File: config.mk
export PLATFORM = ihp-sg13g2
export DESIGN_NAME = latch_input_conditioner
export DESIGN_NICKNAME = d
export VERILOG_FILES = /design/src/rtl/latch_cond_pkg.sv /design/src/rtl/debounce_cell.sv /design/src/rtl/latch_input_conditioner.sv
export SDC_FILE = /design/constraint.sdc
export NUM_CORES = 1
export LEC_CHECK = 0
export ABC_AREA = 1
export ABC_CLOCK_PERIOD_IN_PS = 1300
export BUFFER_PORTS_ARGS = -buffer_cell sg13g2_buf_2
export CORE_UTILIZATION = 54
export CTS_CLUSTER_DIAMETER = 120
export CTS_CLUSTER_SIZE = 8
export DETAILED_ROUTE_END_ITERATION = 16
export PLACE_DENSITY = 0.88
export SYNTH_ARGS = -nofsm -noshare
export SYNTH_HDL_FRONTEND = slang
export SYNTH_SLANG_ARGS = --single-unit
File: constraint.sdc
create_clock -name clk -period 1.3 [get_ports clk]
set_input_delay 0.065 -clock clk [delete_from_list [all_inputs] [get_ports clk]]
set_output_delay 0.065 -clock clk [all_outputs]
set_load 0.01 [all_outputs]
File: src/rtl/latch_cond_pkg.sv
// Shared types and default constants for the NOR-latch input conditioner.
// The debounce cells and the top level import this package.
package latch_cond_pkg;

  typedef enum logic [1:0] {
    DB_LOW,
    DB_WAIT_HI,
    DB_HIGH,
    DB_WAIT_LO
  } db_state_t;

  localparam int unsigned DEF_SYNC_STAGES   = 2;
  localparam int unsigned DEF_STABLE_CYCLES = 50000;
  localparam int unsigned DEF_CNT_WIDTH     = 16;

endpackage : latch_cond_pkg

File: src/rtl/debounce_cell.sv
// One raw board input -> synchroniser chain -> counter-based debounce FSM -> clean level.
// A new level is accepted after STABLE_CYCLES consecutive identical synced samples.
module debounce_cell
  import latch_cond_pkg::*;
#(
  parameter int unsigned SYNC_STAGES   = DEF_SYNC_STAGES,
  parameter int unsigned STABLE_CYCLES = DEF_STABLE_CYCLES,
  parameter int unsigned CNT_WIDTH     = DEF_CNT_WIDTH
) (
  input  logic clk,
  input  logic rst,
  input  logic raw,
  output logic level
);

  // The sample that moves the FSM into a WAIT state is the first stable sample,
  // so the WAIT state must see STABLE_CYCLES-1 more, ending at count STABLE_CYCLES-2.
  localparam logic [CNT_WIDTH-1:0] CNT_LAST = CNT_WIDTH'(STABLE_CYCLES - 2);

  logic [SYNC_STAGES-1:0] sync_q;
  logic                   s_x;
  db_state_t              state_q;
  logic [CNT_WIDTH-1:0]   cnt_q;
  logic                   level_q;

  // NOTE: sequential state uses non-blocking assignments so every flop samples
  // pre-edge values; blocking here would collapse the chain into a single stage.
  always_ff @(posedge clk or posedge rst) begin
    if (rst) begin
      sync_q <= '0;
    end else begin
      sync_q <= {sync_q[SYNC_STAGES-2:0], raw};
    end
  end

  assign s_x = sync_q[SYNC_STAGES-1];

  always_ff @(posedge clk or posedge rst) begin
    if (rst) begin
      state_q <= DB_LOW;
      cnt_q   <= '0;
      level_q <= 1'b0;
    end else begin
      unique case (state_q)
        DB_LOW: begin
          if (s_x) begin
            state_q <= DB_WAIT_HI;
            cnt_q   <= '0;
          end
        end
        DB_WAIT_HI: begin
          if (!s_x) begin
            state_q <= DB_LOW;
            cnt_q   <= '0;
          end else if (cnt_q == CNT_LAST) begin
            // Counter holds at the compare point; it is cleared on the next WAIT entry.
            state_q <= DB_HIGH;
            level_q <= 1'b1;
          end else begin
            cnt_q <= cnt_q + CNT_WIDTH'(1);
          end
        end
        DB_HIGH: begin
          if (!s_x) begin
            state_q <= DB_WAIT_LO;
            cnt_q   <= '0;
          end
        end
        DB_WAIT_LO: begin
          if (s_x) begin
            state_q <= DB_HIGH;
            cnt_q   <= '0;
          end else if (cnt_q == CNT_LAST) begin
            state_q <= DB_LOW;
            level_q <= 1'b0;
          end else begin
            cnt_q <= cnt_q + CNT_WIDTH'(1);
          end
        end
        default: begin
          state_q <= DB_LOW;
          cnt_q   <= '0;
          level_q <= 1'b0;
        end
      endcase
    end
  end

  assign level = level_q;

endmodule : debounce_cell

File: src/rtl/latch_input_conditioner.sv
// Conditions the enable button and data switch feeding the NOR-gate D latch:
// debounced En/D levels, one-cycle enable edge strobes, and a D hold guard on En fall.
module latch_input_conditioner
  import latch_cond_pkg::*;
#(
  parameter int unsigned SYNC_STAGES   = DEF_SYNC_STAGES,
  parameter int unsigned STABLE_CYCLES = DEF_STABLE_CYCLES,
  parameter int unsigned CNT_WIDTH     = DEF_CNT_WIDTH
) (
  input  logic clk,
  input  logic rst,
  input  logic en_raw,
  input  logic d_raw,
  output logic en_out,
  output logic d_out,
  output logic en_rise,
  output logic en_fall
);

  logic en_level;
  logic d_level;
  logic en_prev_q, en_prev_d;
  logic dout_prev_q, dout_prev_d;
  logic hold;

  debounce_cell #(
    .SYNC_STAGES  (SYNC_STAGES),
    .STABLE_CYCLES(STABLE_CYCLES),
    .CNT_WIDTH    (CNT_WIDTH)
  ) u_en_db (
    .clk  (clk),
    .rst  (rst),
    .raw  (en_raw),
    .level(en_level)
  );

  debounce_cell #(
    .SYNC_STAGES  (SYNC_STAGES),
    .STABLE_CYCLES(STABLE_CYCLES),
    .CNT_WIDTH    (CNT_WIDTH)
  ) u_d_db (
    .clk  (clk),
    .rst  (rst),
    .raw  (d_raw),
    .level(d_level)
  );

  // NOTE: every signal written here gets a value on every path, so no latch is inferred.
  always_comb begin
    en_out  = en_level;
    en_rise = en_level & ~en_prev_q;
    en_fall = ~en_level & en_prev_q;
    // D must not move in the cycle En closes the latch; it follows one cycle later.
    hold    = en_fall & (d_level != dout_prev_q);
    d_out   = hold ? dout_prev_q : d_level;
    en_prev_d   = en_level;
    dout_prev_d = d_out;
  end

  always_ff @(posedge clk or posedge rst) begin
    if (rst) begin
      en_prev_q   <= 1'b0;
      dout_prev_q <= 1'b0;
    end else begin
      en_prev_q   <= en_prev_d;
      dout_prev_q <= dout_prev_d;
    end
  end

endmodule : latch_input_conditioner

File: ihp-sg13g2_excerpts/config.mk
# Excerpt of ihp-sg13g2/config.mk
# A value set with ?= is a default, which the design's own settings replace.
export DONT_USE_CELLS += \
sg13g2_lgcp_1 \
sg13g2_sighold \
sg13g2_slgcp_1 \
sg13g2_dfrbp_2
export MIN_ROUTING_LAYER    ?= Metal2
export MAX_ROUTING_LAYER    ?= Metal5
File: ihp-sg13g2_excerpts/tech.lef
# Excerpt of ihp-sg13g2/lef/sg13g2_tech.lef
LAYER Metal1
  TYPE ROUTING ;
  DIRECTION HORIZONTAL ;
  PITCH 0.42 ;
  WIDTH 0.16 ;
END Metal1
LAYER Metal2
  TYPE ROUTING ;
  DIRECTION VERTICAL ;
  PITCH 0.48 ;
  WIDTH 0.20 ;
END Metal2
LAYER Metal3
  TYPE ROUTING ;
  DIRECTION HORIZONTAL ;
  PITCH 0.42 ;
  WIDTH 0.20 ;
END Metal3
LAYER Metal4
  TYPE ROUTING ;
  DIRECTION VERTICAL ;
  PITCH 0.48 ;
  WIDTH 0.20 ;
END Metal4
LAYER Metal5
  TYPE ROUTING ;
  DIRECTION HORIZONTAL ;
  PITCH 0.42 ;
  WIDTH 0.20 ;
END Metal5
# Excerpt of ihp-sg13g2/lef/sg13g2_stdcell.lef
SITE CoreSite
  CLASS CORE ;
  SIZE 0.48 BY 3.78 ;
END CoreSite
File: ihp-sg13g2_excerpts/setRC.tcl
# Excerpt of ihp-sg13g2/setRC.tcl
# Resistance in kohm and capacitance in pF, per um of wire. Final timing uses extracted values instead.
set_layer_rc -layer Metal2 -resistance 2.53519E-03 -capacitance 1.69121E-04
set_layer_rc -layer Metal3 -resistance 1.54329E-03 -capacitance 1.82832E-04
set_layer_rc -layer Metal4 -resistance 6.31424E-04 -capacitance 1.66454E-04
set_layer_rc -layer Metal5 -resistance 6.84051E-04 -capacitance 8.57431E-05
set_wire_rc -signal -resistance 2.07259E-03 -capacitance 1.73072E-04
set_wire_rc -clock -resistance 2.48603E-03 -capacitance 1.44812E-04
File: ihp-sg13g2_excerpts/cells.lib
/* Excerpt of the cell library that the flow read, with its values unchanged. Cells: for some kinds
   of gate, the type with the most total area after synthesis of run 1. It also covers part of the
   worst setup path after layout of run 1. Some of that path's arcs have their delay table, with
   only the index points near the path's slews and loads. Other cells, attributes and tables are
   omitted. */
/* ihp-sg13g2/lib/sg13g2_stdcell_typ_1p20V_25C.lib */
library (sg13g2_stdcell_typ_1p20V_25C) {
  delay_model : table_lookup;
  capacitive_load_unit (1,pf);
  leakage_power_unit : "1pW";
  time_unit : "1ns";
  voltage_unit : "1V";
  nom_temperature : 25;
  nom_voltage : 1.2;
  operating_conditions (sg13g2_stdcell_typ_1p20V_25C) {
    process : 1;
    temperature : 25;
    voltage : 1.2;
  }
  lu_table_template (TIMING_DELAY_7x7ds1) {
    variable_1 : input_net_transition;
    variable_2 : total_output_net_capacitance;
  }
  cell (sg13g2_buf_1) {
    area : 7.2576;
    pin (X) {
      direction : "output";
      function : "A";
      timing () {
        related_pin : "A";
        timing_sense : positive_unate;
        timing_type : combinational;
        cell_rise (TIMING_DELAY_7x7ds1) {
          index_1 ("0.0966, 0.174");
          index_2 ("0.001, 0.0234");
          values ( \
            "0.0829743, 0.149228", \
            "0.103788, 0.170779" \
          );
        }
      }
    }
    pin (A) {
      direction : "input";
      capacitance : 0.00226339;
      rise_capacitance : 0.00229273;
      fall_capacitance : 0.00223405;
    }
  }
  cell (sg13g2_dfrbpq_1) {
    area : 48.9888;
    cell_leakage_power : 510.516;
    pin (Q) {
      direction : "output";
      function : "IQ";
    }
    pin (CLK) {
      direction : "input";
      capacitance : 0.00276968;
      rise_capacitance : 0.00296935;
      fall_capacitance : 0.00253673;
    }
    pin (D) {
      direction : "input";
      capacitance : 0.00141962;
      rise_capacitance : 0.00140953;
      fall_capacitance : 0.00142972;
    }
    pin (RESET_B) {
      direction : "input";
      capacitance : 0.00508666;
      rise_capacitance : 0.00509659;
      fall_capacitance : 0.00507838;
    }
    ff (IQ,IQN) {
      clear : "RESET_B'";
      clocked_on : "CLK";
      next_state : "D";
    }
  }
  cell (sg13g2_dfrbpq_2) {
    area : 50.8032;
    pin (Q) {
      direction : "output";
      function : "IQ";
      timing () {
        related_pin : "CLK";
        timing_sense : non_unate;
        timing_type : rising_edge;
        cell_rise (TIMING_DELAY_7x7ds1) {
          index_1 ("0.0186, 0.0966, 0.174");
          index_2 ("0.001, 0.0468");
          values ( \
            "0.167479, 0.239245", \
            "0.205028, 0.276785", \
            "0.230715, 0.302456" \
          );
        }
      }
    }
    pin (CLK) {
      direction : "input";
      capacitance : 0.00277906;
      rise_capacitance : 0.00297907;
      fall_capacitance : 0.00254571;
    }
    pin (D) {
      direction : "input";
      capacitance : 0.00142328;
      rise_capacitance : 0.00141333;
      fall_capacitance : 0.00143324;
    }
    pin (RESET_B) {
      direction : "input";
      capacitance : 0.00513072;
      rise_capacitance : 0.00514108;
      fall_capacitance : 0.00512209;
    }
    ff (IQ,IQN) {
      clear : "RESET_B'";
      clocked_on : "CLK";
      next_state : "D";
    }
  }
  cell (sg13g2_inv_1) {
    area : 5.4432;
    cell_leakage_power : 63.0032;
    pin (Y) {
      direction : "output";
      function : "!(A)";
    }
    pin (A) {
      direction : "input";
      capacitance : 0.00286745;
      rise_capacitance : 0.0029192;
      fall_capacitance : 0.00281571;
    }
  }
  cell (sg13g2_nand2_1) {
    area : 7.2576;
    cell_leakage_power : 81.2456;
    pin (Y) {
      direction : "output";
      function : "!(A*B)";
    }
    pin (A) {
      direction : "input";
      capacitance : 0.00288593;
      rise_capacitance : 0.00292764;
      fall_capacitance : 0.00284422;
    }
    pin (B) {
      direction : "input";
      capacitance : 0.00297812;
      rise_capacitance : 0.00309603;
      fall_capacitance : 0.0028602;
    }
  }
  cell (sg13g2_nand3_1) {
    area : 9.072;
    pin (Y) {
      direction : "output";
      function : "!(A*B*C)";
      timing () {
        related_pin : "A";
        timing_sense : negative_unate;
        timing_type : combinational;
        cell_fall (TIMING_DELAY_7x7ds1) {
          index_1 ("0.0186, 0.0966, 0.174");
          index_2 ("0.001, 0.0234");
          values ( \
            "0.0439296, 0.180243", \
            "0.0694206, 0.217081", \
            "0.0856332, 0.252329" \
          );
        }
      }
    }
    pin (A) {
      direction : "input";
      capacitance : 0.00287977;
      rise_capacitance : 0.00291574;
      fall_capacitance : 0.0028438;
    }
    pin (B) {
      direction : "input";
      capacitance : 0.00300949;
      rise_capacitance : 0.00311491;
      fall_capacitance : 0.00290407;
    }
    pin (C) {
      direction : "input";
      capacitance : 0.00297917;
      rise_capacitance : 0.00310025;
      fall_capacitance : 0.00285809;
    }
  }
  cell (sg13g2_nor3_2) {
    area : 16.3296;
    pin (Y) {
      direction : "output";
      function : "!(A+B+C)";
      timing () {
        related_pin : "C";
        timing_sense : negative_unate;
        timing_type : combinational;
        cell_rise (TIMING_DELAY_7x7ds1) {
          index_1 ("0.0186, 0.0966, 0.174");
          index_2 ("0.001, 0.0468, 0.078");
          values ( \
            "0.0462979, 0.253526, 0.390759", \
            "0.0695274, 0.282839, 0.420789", \
            "0.0837911, 0.313448, 0.451341" \
          );
        }
      }
    }
    pin (A) {
      direction : "input";
      capacitance : 0.00575969;
      rise_capacitance : 0.00569391;
      fall_capacitance : 0.00582547;
    }
    pin (B) {
      direction : "input";
      capacitance : 0.0057518;
      rise_capacitance : 0.00575015;
      fall_capacitance : 0.00575344;
    }
    pin (C) {
      direction : "input";
      capacitance : 0.00557185;
      rise_capacitance : 0.00574315;
      fall_capacitance : 0.00540054;
    }
  }
  cell (sg13g2_nor4_1) {
    area : 10.8864;
    cell_leakage_power : 99.7618;
    pin (Y) {
      direction : "output";
      function : "!(A+B+C+D)";
    }
    pin (A) {
      direction : "input";
      capacitance : 0.00298675;
      rise_capacitance : 0.0029524;
      fall_capacitance : 0.00302109;
    }
    pin (B) {
      direction : "input";
      capacitance : 0.003003;
      rise_capacitance : 0.00299387;
      fall_capacitance : 0.00301212;
    }
    pin (C) {
      direction : "input";
      capacitance : 0.00297233;
      rise_capacitance : 0.00298617;
      fall_capacitance : 0.00295848;
    }
    pin (D) {
      direction : "input";
      capacitance : 0.00283259;
      rise_capacitance : 0.00292446;
      fall_capacitance : 0.00274073;
    }
  }
  cell (sg13g2_o21ai_1) {
    area : 9.072;
    cell_leakage_power : 126.64;
    pin (Y) {
      direction : "output";
      function : "!((A1+A2)*B1)";
      timing () {
        related_pin : "A2";
        timing_sense : negative_unate;
        timing_type : combinational;
        cell_rise (TIMING_DELAY_7x7ds1) {
          index_1 ("0.0186, 0.0966");
          index_2 ("0.001, 0.0234, 0.039");
          values ( \
            "0.0584838, 0.216364, 0.323736", \
            "0.0878974, 0.251992, 0.359716" \
          );
        }
      }
    }
    pin (A1) {
      direction : "input";
      capacitance : 0.00337155;
      rise_capacitance : 0.00346418;
      fall_capacitance : 0.00327892;
    }
    pin (A2) {
      direction : "input";
      capacitance : 0.0033406;
      rise_capacitance : 0.00352754;
      fall_capacitance : 0.00315366;
    }
    pin (B1) {
      direction : "input";
      capacitance : 0.00320963;
      rise_capacitance : 0.00329962;
      fall_capacitance : 0.00311964;
    }
  }
}
== The excerpt's cells in the synthesized netlist of run 1 ==
Cells by type
  dfrbpq_1: number 44, total area 2155.5 µm²
  nand2_1: number 46, total area 333.8 µm²
  o21ai_1: number 33, total area 299.4 µm²
  inv_1: number 45, total area 244.9 µm²
  nand3_1: number 26, total area 235.9 µm²
  nor4_1: number 7, total area 76.2 µm²
  nor3_2: number 3, total area 49.0 µm²
  buf_1: number 4, total area 29.0 µm²
  other types (17): number 48, total area 511.6 µm²
  all cells: number 256, total area 3935.4 µm²

== Cell delays on the worst setup path of the routed design of run 1 ==
Loads are pin plus wire capacitance. Wire resistance can move a delay away from a plain table lookup.
Start of the path
  path kind: flip-flop to flip-flop
  clock arrival at the launching flip-flop: 0.2211 ns
Arc by arc
  dfrbpq_2: pins CLK->Q, edges rise->rise, input wire delay 0.0000 ns, slew at the input 0.0428 ns, load capacitance 0.0130 pF, arc delay 0.1978 ns
  nand2_2: pins B->Y, edges rise->fall, input wire delay 0.0002 ns, slew at the input 0.0399 ns, load capacitance 0.0133 pF, arc delay 0.0678 ns
  nor3_2: pins C->Y, edges fall->rise, input wire delay 0.0002 ns, slew at the input 0.0522 ns, load capacitance 0.0074 pF, arc delay 0.0858 ns
  nand4_1: pins A->Y, edges rise->fall, input wire delay 0.0001 ns, slew at the input 0.0851 ns, load capacitance 0.0128 pF, arc delay 0.1766 ns
  nor3_2: pins C->Y, edges fall->rise, input wire delay 0.0002 ns, slew at the input 0.1734 ns, load capacitance 0.0086 pF, arc delay 0.1219 ns
  nand3_1: pins A->Y, edges rise->fall, input wire delay 0.0001 ns, slew at the input 0.1090 ns, load capacitance 0.0087 pF, arc delay 0.1238 ns
  nor3_2: pins C->Y, edges fall->rise, input wire delay 0.0000 ns, slew at the input 0.1072 ns, load capacitance 0.0114 pF, arc delay 0.1202 ns
  buf_1: pins A->X, edges rise->rise, input wire delay 0.0001 ns, slew at the input 0.1142 ns, load capacitance 0.0037 pF, arc delay 0.0957 ns
  nand2_1: pins A->Y, edges rise->fall, input wire delay 0.0000 ns, slew at the input 0.0286 ns, load capacitance 0.0093 pF, arc delay 0.0688 ns
  o21ai_1: pins A2->Y, edges fall->rise, input wire delay 0.0001 ns, slew at the input 0.0658 ns, load capacitance 0.0036 pF, arc delay 0.0953 ns
  and2_1: pins B->X, edges rise->rise, input wire delay 0.0000 ns, slew at the input 0.0788 ns, load capacitance 0.0027 pF, arc delay 0.0999 ns
End of the path
  arrival: 1.4758 ns
  required time: 1.4150 ns
  setup slack: -0.0608 ns

==> flow_summary.yaml, run 1 <==
run_status:
  failed_checks: "negative setup slack"
  run_status: "finished, violations left"
routing:
  detail_route.drc_violations: 0
  detail_route.vias_per_cell: 6.056
  total_via_count_in_the_routed_design: 1944
  metal4RoutedLength_um: 296
  topRoutingLayerUsed: "Metal5"
  wl_per_cell_um: 20.02
  detail_route.first_pass.iterations: 4
  wl_metal3_mm: 2.302
  drt-metal2-wl_mm: 3.820
  antenna_violating_nets_post_route: 0
  detail_route.iter0.violations: 163
  wl_mm: 6.427
pwr:
  power_per_cell_area_nw_per_um2: 640.2
  cellLeakagePower_nw: 183.1
  maximum_vdd_ir_drop_uv: 11010
layout:
  area_growth_syn_to_layout_pct: 15.40
  utilization_pct: 64.28
  drive_gt1_share_pct: 14.02
  antennaDiodeCount: 0
  mostFrequentLayoutCells: "46 x inv_1, 43 x buf_1, 42 x nand2_1"
  post_layout_nonfiller_instances: 321
  final_nets: 321
  post_route_cell_area_um2: 4541
  leading_cell_type_in_the_layout_fill_and_taps_excluded: "inv_1"
worst_setup_path:
  path_common_cell: "nor3_2"
  critical_path.slowest_cell: "dfrbpq_2"
  endpoint: "u_en_db.cnt_q[14]"
  worst_r2r_startpoint: "u_en_db.cnt_q[1]"
  endpoint_kind: "register"
  worst_path_cell_chain: "nand2_2 > nor3_2 > nand4_1 > nor3_2 > nand3_1 > nor3_2 > buf_1 > nand2_1 > o21ai_1 > and2_1"
  r2r_slack_ns: -0.06
  crit_required_ns: 1.42
  endpoint_of_the_lowest_slack_register_to_register_path: "u_en_db.cnt_q[14]"
  r2r_cells: 10
  worst_setup_path_start_kind: "register"
  arrival_ns: 1.48
  cp_max_fo: 3
  worst_path_largest_cell_delay_ns: 0.20
  worst-setup-path-type: "register to register"
  critical_path.startpoint: "u_en_db.cnt_q[1]"
yosys:
  synth.yosys.seq_area_share_pct: 54.77
  netlist_instances: 256
  netlist-cell-type-count: 25
  ys.warnings.count: 1
  synth_fp_nets: 260
  netlist_area_um2: 3935
  synth.avg_cell_area_um2: 15.37
  synth-seq-cells: 44
grt:
  via_count_of_the_first_global_routing_pass: 1764
  track_usage_pct: 6.313
  globalRoute.totalOverflow: 0
  antenna_found_initial: 0
  first_pass_grt_wire_length_mm: 10.26
  pin_count_of_the_biggest_net_entering_global_routing: 9
cts:
  cts_root_buf: "buf_4"
  clk-insertion-delay-late_ns: 0.23
  total_clock_buffers_created_by_cts: 9
  clock_sink_count: 44
  htree_levels: 3
  clock_tree_from_tritoncts: "done"
  clock_path_buffers: 2
  clkTransAtPathRegs_ns: 0.05
floorplan:
  io_pins: 8
  die_width_um: 120.4
  row_cnt: 22
  core_box_area_um2: 7065
  initial_core_util_pct: 55.70
  die_footprint_um2: 14490
  die_height_um: 120.4
  n_tap_cell: 0
sta:
  worst_hold_slack_ns: 0.1890
  final.setup.worst_slack_ns: -0.06076
  setup_viol: 5
  finClkSkew_ns: 0.006312
  setup_repair_after_global_routing_missed_its_margin: "yes"
  tightest_slew_ns: 0.2531
  max_clock_freq_mhz: 734.9
  final_clock_period_utilization_by_the_worst_path_pct: 104.7
  worst_slew_margin_rel_pct: 89.91
  timing.final.crit_period_ns: 1.361
  drv_fanout: 0
  report.final.hold_viol_count: 0
  final-max-slew-violation-count: 0
min_path:
  timing.hold.worst.class: "input port to asynchronous set/reset pin"
place:
  buffers_on_ports: 7
  placement.setup.worst_slack_ns: -0.05279
  dpl.cell_count: 293
  place.gp.congestion: 0.4507
  post-dp-hpwl_mm: 4.467
  placedInstanceArea_um2: 4233
flow_run:
  max-cap-violations: 0
==> stage by stage <==
| stage | total power [mW] | TNS [ns] |
|---|---|---|
| final | 2.908 | -0.1839 |
| after global routing | 3.012 | -1.052 |
| after CTS | 2.906 | -0.1248 |
| after detailed placement | 2.325 | -0.1486 |
| after global placement | 2.304 | 0 |
| after floorplan | 2.206 | -0.1501 |
==> synthesized netlist by cell type, drive strengths merged <==
| master | n | area share [%] |
|---|---|---|
| nand2 | 51 | 9.9 |
| inv | 45 | 6.2 |
| dfrbpq | 44 | 55 |
| o21ai | 33 | 7.6 |
| nand3 | 26 | 6.0 |
| nor2 | 11 | 2.3 |
| nor4 | 8 | 2.5 |
| a21oi | 5 | 1.2 |
| nand2b | 5 | 1.2 |
| nand4 | 5 | 1.4 |
| buf | 4 | 0.74 |
| nor3 | 4 | 1.5 |
| a21o | 2 | 0.65 |
| a22oi | 2 | 0.55 |
| nand3b | 2 | 0.65 |
| nor2b | 2 | 0.46 |
| xnor2 | 2 | 0.74 |
| xor2 | 2 | 0.74 |
| and2 | 1 | 0.23 |
| and4 | 1 | 0.37 |
| mux2 | 1 | 0.46 |
==> metal layers <==
metal	global-route usage (%)	up-vias
Metal4	0.03299	2
Metal5	0	-
Metal2	17.91	878
Metal3	8.474	63
Metal1	-	1001
==> registers in the layout (all words and copies together), names as in the netlist <==
name             cells
dout_prev_q          1
u_en_db.sync_q       2
u_d_db.cnt_q        16
u_en_db.state_q      2
u_en_db.cnt_q       16
u_d_db.level         1
en_prev_q            1
u_d_db.state_q       2
u_d_db.sync_q        2
u_en_db.level        1
==> worst max-delay path: cells and delay by family, from the launching register on <==
kind,cells,cell delay [ns]
AND/OR/NAND/NOR,8,0.87
flip-flops,1,0.20
buffers and inverters,1,0.10
AO/OA/AOI/OAI,1,0.10
==> kinds of logic (layout without fill, tap and decap cells) <==
| kind of cell | count (synthesis) | after routing | share of synthesized area [%] |
|---|---|---|---|
| flops | 44 | 44 | 54.77 |
| buf+inv | 49 | 114 | 6.962 |
| xor+xnor | 4 | 4 | 1.475 |
| simple gates | 116 | 116 | 26.37 |
| mux | 1 | 1 | 0.4611 |
| compound gates | 42 | 42 | 9.957 |
==> power breakdown <==
part	switching [mW]	total (mW)	internal (mW)
Sequential	0.0303	1.96	1.93
Combinational	0.256	0.363	0.107
Clock	0.307	0.588	0.281
Total	0.593	2.91	2.31
==> worst min-delay path by stage <==
| stage | startpoint | end | slack [ns] | cells after the start |
|---|---|---|---|---|
| after floorplan | d_raw | u_d_db.sync_q[0] | 0.1 | 0 |
| after global placement | en_raw | u_en_db.sync_q[0] | 0.16 | 1 |
| after detailed placement | d_raw | u_d_db.sync_q[0] | 0.16 | 1 |
| after global routing | rst | dout_prev_q | 0.19 | 2 |
| final | rst | dout_prev_q | 0.19 | 2 |
| after CTS | rst | dout_prev_q | 0.20 | 2 |
==> final cells by class <==
class | instances | area (um2)
Fill cell | 342 | 2524
Clock inverter | 4 | 21.77
Sequential cell | 44 | 2165
Clock buffer | 11 | 145.2
Timing Repair Buffer | 54 | 435.5
Multi-Input combinational cell | 163 | 1524
Inverter | 45 | 250.4
==> repair_timing <==
| action | 4_1_cts | 5_1_grt |
|---|---|---|
| setup endpoints to repair | 5 | 10 |
| hold buffers | 2 | 0 |
| endpoints found under the hold margin | 2 | 0 |
| pin swaps | 1 | 8 |
| setup buffers | 4 | 8 |
| gates resized for setup | 4 | 8 |
(Power assumes the default switching activity.)
==> run 2, diff against run 1 <==
Settings changed: CORE_MARGIN set to 20.
==> flow_summary.yaml, run 2 (same netlist as run 1, synthesis figures left out) <==
worst_setup_path:
  arrival_ns: 1.60
  r2r_cells: 10
  critical-path-top-delay-family: "simple AND/OR/NAND/NOR gates"
  worst_path_largest_cell_delay_ns: 0.21
  endpoint_kind: "register"
  critical_path.startpoint: "u_d_db.cnt_q[2]"
  crit_required_ns: 1.41
  cp_num_cells: 10
  r2r_slack_ns: -0.19
  endpoint: "u_d_db.cnt_q[15]"
  worst_path_cell_chain: "nand3_1 > nor2_2 > nand4_1 > nor2_2 > buf_2 > nand3b_1 > nor4_2 > buf_1 > nand4_1 > nand2_1"
  number_of_buffers_and_inverters_on_the_critical_path: 2
  endpoint_of_the_lowest_slack_register_to_register_path: "u_d_db.cnt_q[15]"
  worst_r2r_startpoint: "u_d_db.cnt_q[2]"
  critical_path.slowest_cell: "nand4_1"
  worst_setup_path_start_kind: "register"
  cp_max_fo: 2
  worst-setup-path-type: "register to register"
routing:
  detail_route.iter0.violations: 105
  metal4RoutedLength_um: 312
  wl_mm: 6.459
  total_via_count_in_the_routed_design: 1914
  wl_metal3_mm: 2.313
  wl_per_cell_um: 19.94
  antenna_violating_nets_post_route: 0
  detail_route.drc_violations: 0
  detail_route.first_pass.iterations: 4
  drt-metal2-wl_mm: 3.807
  detail_route.vias_per_cell: 5.907
  topRoutingLayerUsed: "Metal5"
pwr:
  internal_power_mw: 2.319
  switchingPower_uw: 581.5
  power_per_cell_area_nw_per_um2: 634.2
  clock_group_share_of_total_power_pct: 20.3
  p_sw_share_pct: 20.05
  seq_power_share_pct: 67.5
  maximum_vdd_ir_drop_uv: 4896
  cellLeakagePower_nw: 160.9
  proportion_of_power_drawn_by_combinational_gates_pct: 12.3
sta:
  final_clock_period_utilization_by_the_worst_path_pct: 114.7
  setup_viol: 9
  final-max-slew-violation-count: 0
  worst_slew_margin_rel_pct: 90.20
  final.setup.worst_slack_ns: -0.1911
  max_clock_freq_mhz: 670.7
  finClkSkew_ns: 0.004790
  report.final.hold_viol_count: 0
  timing.final.crit_period_ns: 1.491
  tightest_slew_ns: 0.2456
  drv_fanout: 0
  setup_repair_after_global_routing_missed_its_margin: "yes"
floorplan:
  initial_core_util_pct: 58.35
  n_tap_cell: 0
  core_box_area_um2: 6744
  row_cnt: 21
  io_pins: 8
  die_footprint_um2: 15720
  die_width_um: 125.4
  die_height_um: 125.4
grt:
  globalRoute.totalOverflow: 0
  via_count_of_the_first_global_routing_pass: 1767
  antenna_found_initial: 0
  first_pass_grt_wire_length_mm: 10.35
  track_usage_pct: 5.861
  pin_count_of_the_biggest_net_entering_global_routing: 9
layout:
  largestRegisters: "u_d_db.cnt_q x16, u_en_db.cnt_q x16"
  utilization_pct: 67.82
  area_growth_syn_to_layout_pct: 16.23
  antennaDiodeCount: 0
  drive_gt1_share_pct: 15.12
  mostFrequentLayoutCells: "48 x inv_1, 44 x buf_1, 40 x dfrbpq_1"
  final_nets: 323
  leading_cell_type_in_the_layout_fill_and_taps_excluded: "inv_1"
cts:
  clock_tree_from_tritoncts: "done"
  htree_levels: 3
  cts_root_buf: "buf_4"
  total_clock_buffers_created_by_cts: 9
  clkTransAtPathRegs_ns: 0.04
  clock_sink_count: 44
  clock_path_buffers: 2
  clk-insertion-delay-late_ns: 0.23
flow_run:
  max-cap-violations: 0
place:
  post-dp-hpwl_mm: 4.492
  buffers_on_ports: 7
  placement.setup.worst_slack_ns: -0.04015
  place.gp.congestion: 0.4647
min_path:
  timing.hold.worst.class: "input port to asynchronous set/reset pin"
run_status:
  run_status: "finished, violations left"
  failed_checks: "negative setup slack"
## run 2: changes by cell type in the layout (fill, tap and decap cells not counted), moves of 2 or more
cell	previous run	this run
buf_2	10	13
inv_1	46	48
inv_2	3	1
nand2_1	42	37
nand2_2	9	14
## run 2: worst min path at each step
stage	startpoint	endpoint	slack, ns	cells past startpoint
4_1_cts	rst	u_d_db.cnt_q[0]	0.07	2
3_3_place_gp	d_raw	u_d_db.sync_q[0]	0.16	1
2_1_floorplan	d_raw	u_d_db.sync_q[0]	0.1	0
3_5_place_dp	en_raw	u_en_db.sync_q[0]	0.16	1
6_report	rst	u_d_db.cnt_q[0]	0.08	2
5_1_grt	rst	u_d_db.cnt_q[0]	0.06	2
## run 2: timing repair
| action | 4_1_cts | 5_1_grt |
|---|---|---|
| endpoints found under the hold margin | 2 | 0 |
| setup buffers | 11 | 12 |
| hold buffers | 2 | 0 |
| resized for setup | 0 | 15 |
| pin swaps | 6 | 13 |
| setup endpoints to repair | 2 | 15 |
## run 2: power by group through the flow
stage	Sequential [mW]	Clock [mW]	Combinational, mW
6_report	1.96	0.588	0.356
5_1_grt	1.96	0.649	0.397
4_1_cts	1.96	0.606	0.337
3_5_place_dp	1.98	0	0.329
3_3_place_gp	1.98	0	0.315
2_1_floorplan	1.98	0	0.221
## run 2: worst reg2reg max path, delay by kind of cell (launching register included)
family	cells	stage delay, ns
buffers and inverters	2	0.19
and+or+nand+nor	8	0.99
DFF	1	0.19
## run 2: area by class of cell
class | instances | area [um2]
Sequential cell | 44 | 2163
Fill cell | 319 | 2170
Inverter | 45 | 246.8
Multi-Input combinational cell | 163 | 1542
Clock inverter | 4 | 21.77
Clock buffer | 12 | 152.4
Timing Repair Buffer | 56 | 448.2
## run 2: metrics by stage
| step | TNS [ns] | power (mW) | hold WS (ns) | area (um2) | std cells |
|---|---|---|---|---|---|
| final | -1.025 | 2.901 | 0.07507 | 4574 | 324 |
| after global routing | -2.556 | 3.004 | 0.05844 | 4574 | 324 |
| after CTS | -0.0007649 | 2.903 | 0.06665 | 4500 | 320 |
| after detailed placement | -0.05969 | 2.313 | 0.1599 | 4213 | 291 |
| after global placement | 0 | 2.294 | 0.1565 | 4213 | 291 |
| after floorplan | -0.1501 | 2.206 | 0.09723 | 3943 | 256 |
## run 2: per-layer routing
metal   GRT usage, %  up-vias
Metal2         16.47      846
Metal5             0        -
Metal1             -     1010
Metal4             0        2
Metal3         8.068       56
==> run 3, diff against run 2 <==
Settings changed: ABC_CLOCK_PERIOD_IN_PS 1300 to 1700, CORE_UTILIZATION 54 to 60, PLACE_DENSITY 0.88 to 0.92, SETUP_SLACK_MARGIN set to 0.3, SKIP_LAST_GASP set to 1.
Clock period 1.3 ns to 1.7 ns, I/O delays scaled along.
==> flow_summary.yaml, run 3 (same netlist as run 1, synthesis figures left out) <==
sta:
  tightest_slew_ns: 0.2830
  worst_slew_margin_rel_pct: 88.71
  final.setup.worst_slack_ns: 0.1938
  final-max-slew-violation-count: 0
  report.final.hold_viol_count: 0
  setup_repair_after_global_routing_missed_its_margin: "yes"
  max_clock_freq_mhz: 663.9
  setup_viol: 0
  drv_fanout: 0
  finClkSkew_ns: 0.006534
  totalNegativeSetupSlack_ns: 0
  timing.final.crit_period_ns: 1.506
  final_clock_period_utilization_by_the_worst_path_pct: 88.60
floorplan:
  row_cnt: 20
  die_footprint_um2: 14640
  core_box_area_um2: 6096
  die_width_um: 121.0
  n_tap_cell: 0
  die_height_um: 121.0
  initial_core_util_pct: 64.55
  io_pins: 8
layout:
  drive_gt1_share_pct: 16.42
  largestRegisters: "u_d_db.cnt_q x16, u_en_db.cnt_q x16"
  post_route_cell_area_um2: 4748
  antennaDiodeCount: 0
  final_nets: 337
  utilization_pct: 77.89
  mostFrequentLayoutCells: "51 x buf_1, 45 x inv_1, 41 x nand2_1"
  area_growth_syn_to_layout_pct: 20.65
  leading_cell_type_in_the_layout_fill_and_taps_excluded: "buf_1"
cts:
  clock_path_buffers: 2
  clock_sink_count: 44
  clk-insertion-delay-late_ns: 0.23
  htree_levels: 3
  cts_root_buf: "buf_4"
  clock_tree_from_tritoncts: "done"
  total_clock_buffers_created_by_cts: 9
  clkTransAtPathRegs_ns: 0.05
place:
  place.gp.congestion: 0.4648
  placedInstanceArea_um2: 4064
  post-dp-hpwl_mm: 4.341
  buffers_on_ports: 7
  placement.setup.worst_slack_ns: 0.1248
pwr:
  internal_power_mw: 1.749
  clock_group_share_of_total_power_pct: 19.6
  maximum_vdd_ir_drop_uv: 6238
  p_sw_share_pct: 20.03
  proportion_of_power_drawn_by_combinational_gates_pct: 11.8
  power_per_cell_area_nw_per_um2: 460.5
  seq_power_share_pct: 68.6
  switchingPower_uw: 438.0
  cellLeakagePower_nw: 120.6
routing:
  drt-metal2-wl_mm: 4.382
  detail_route.iter0.violations: 155
  antenna_violating_nets_post_route: 0
  detail_route.vias_per_cell: 6.355
  metal4RoutedLength_um: 892
  wl_mm: 7.805
  wl_metal3_mm: 2.530
  detail_route.first_pass.iterations: 4
  total_via_count_in_the_routed_design: 2129
  wl_per_cell_um: 23.30
  detail_route.drc_violations: 0
min_path:
  timing.hold.worst.class: "input port to asynchronous set/reset pin"
worst_setup_path:
  cp_max_fo: 3
  crit_required_ns: 1.80
  worst-setup-path-type: "register to register"
  endpoint_kind: "register"
  arrival_ns: 1.60
  worst_setup_path_start_kind: "register"
grt:
  via_count_of_the_first_global_routing_pass: 1856
  globalRoute.totalOverflow: 0
  track_usage_pct: 6.971
  first_pass_grt_wire_length_mm: 11.20
  antenna_found_initial: 0
  pin_count_of_the_biggest_net_entering_global_routing: 9
run_status:
  run_status: "completed"
flow_run:
  max-cap-violations: 0
-- run 3: changes by cell type in the layout (fill, tap and decap cells not counted) --
cell      previous run  this run
nand2_1             37        41
dfrbpq_1            40        37
inv_4                0         1
buf_16               0         1
inv_1               48        45
buf_8                0         2
inv_8                0         2
nand2_2             14        10
buf_2               13        14
buf_1               44        51
dfrbpq_2             4         7
-- run 3: metrics by stage --
stage | power, mW | hold slack [ns] | cells
global placement | 1.738 | 0.1760 | 272
floorplan | 1.682 | 0.1172 | 256
CTS | 2.174 | 0.1306 | 322
detailed placement | 1.748 | 0.1780 | 272
global route | 2.279 | 0.1222 | 335
finish | 2.187 | 0.1349 | 335
-- run 3: repair_timing --
action                                  in CTS  in global routing
hold buffers                                 2                  0
endpoints found under the setup margin       9                 16
setup buffers                               35                 13
cloned                                       0                  0
hold endpoints to repair                     2                  0
resized for setup                            4                 32
pin swaps                                   11                 17
-- run 3: worst paths after layout --
check	cells past startpoint	slack, ns	endpoint	from
setup / recovery	14	0.19	u_d_db.cnt_q[8]	u_d_db.cnt_q[0]
hold / removal	2	0.13	u_d_db.sync_q[1]	rst
setup reg to reg	14	0.19	u_d_db.cnt_q[8]	u_d_db.cnt_q[0]
hold reg to reg	0	0.20	u_en_db.sync_q[1]	u_en_db.sync_q[0]
max in group asynchronous	4	1.04	u_en_db.cnt_q[12]	rst
min in group clk	0	0.20	u_en_db.sync_q[1]	u_en_db.sync_q[0]
-- run 3: worst max-delay path, cell delays in order (launching register included) --
cell	delay, ns
dfrbpq_2	0.20
nand3_1	0.14
nor2_2	0.09
nand4_1	0.19
nor2_2	0.12
buf_1	0.11
buf_1	0.08
buf_1	0.06
buf_2	0.07
buf_8	0.07
buf_16	0.06
inv_8	0.02
nand2_2	0.02
nand3_1	0.07
o21ai_1	0.05
-- run 3: final cells by class --
type,count,area [um2]
Inverter,45,277.6
Timing Repair Buffer,70,622.3
Sequential cell,44,2168
Fill cell,222,1348
Multi-Input combinational cell,163,1528
Clock buffer,9,130.6
Clock inverter,4,21.77
-- run 3: power by group through the flow --
stage | Combinational (mW) | Sequential, mW | Clock [mW]
after detailed placement | 0.228 | 1.52 | 0
after global routing | 0.290 | 1.50 | 0.488
final | 0.258 | 1.50 | 0.428
after CTS | 0.250 | 1.50 | 0.427
after floorplan | 0.169 | 1.51 | 0
after global placement | 0.221 | 1.52 | 0
-- run 3: layer usage --
metal,vias up,global-route usage (%),share of wire [%]
Metal5,-,0,0
Metal1,1031,-,-
Metal4,0,0.1984,11
Metal3,147,8.932,32
Metal2,951,20.24,56
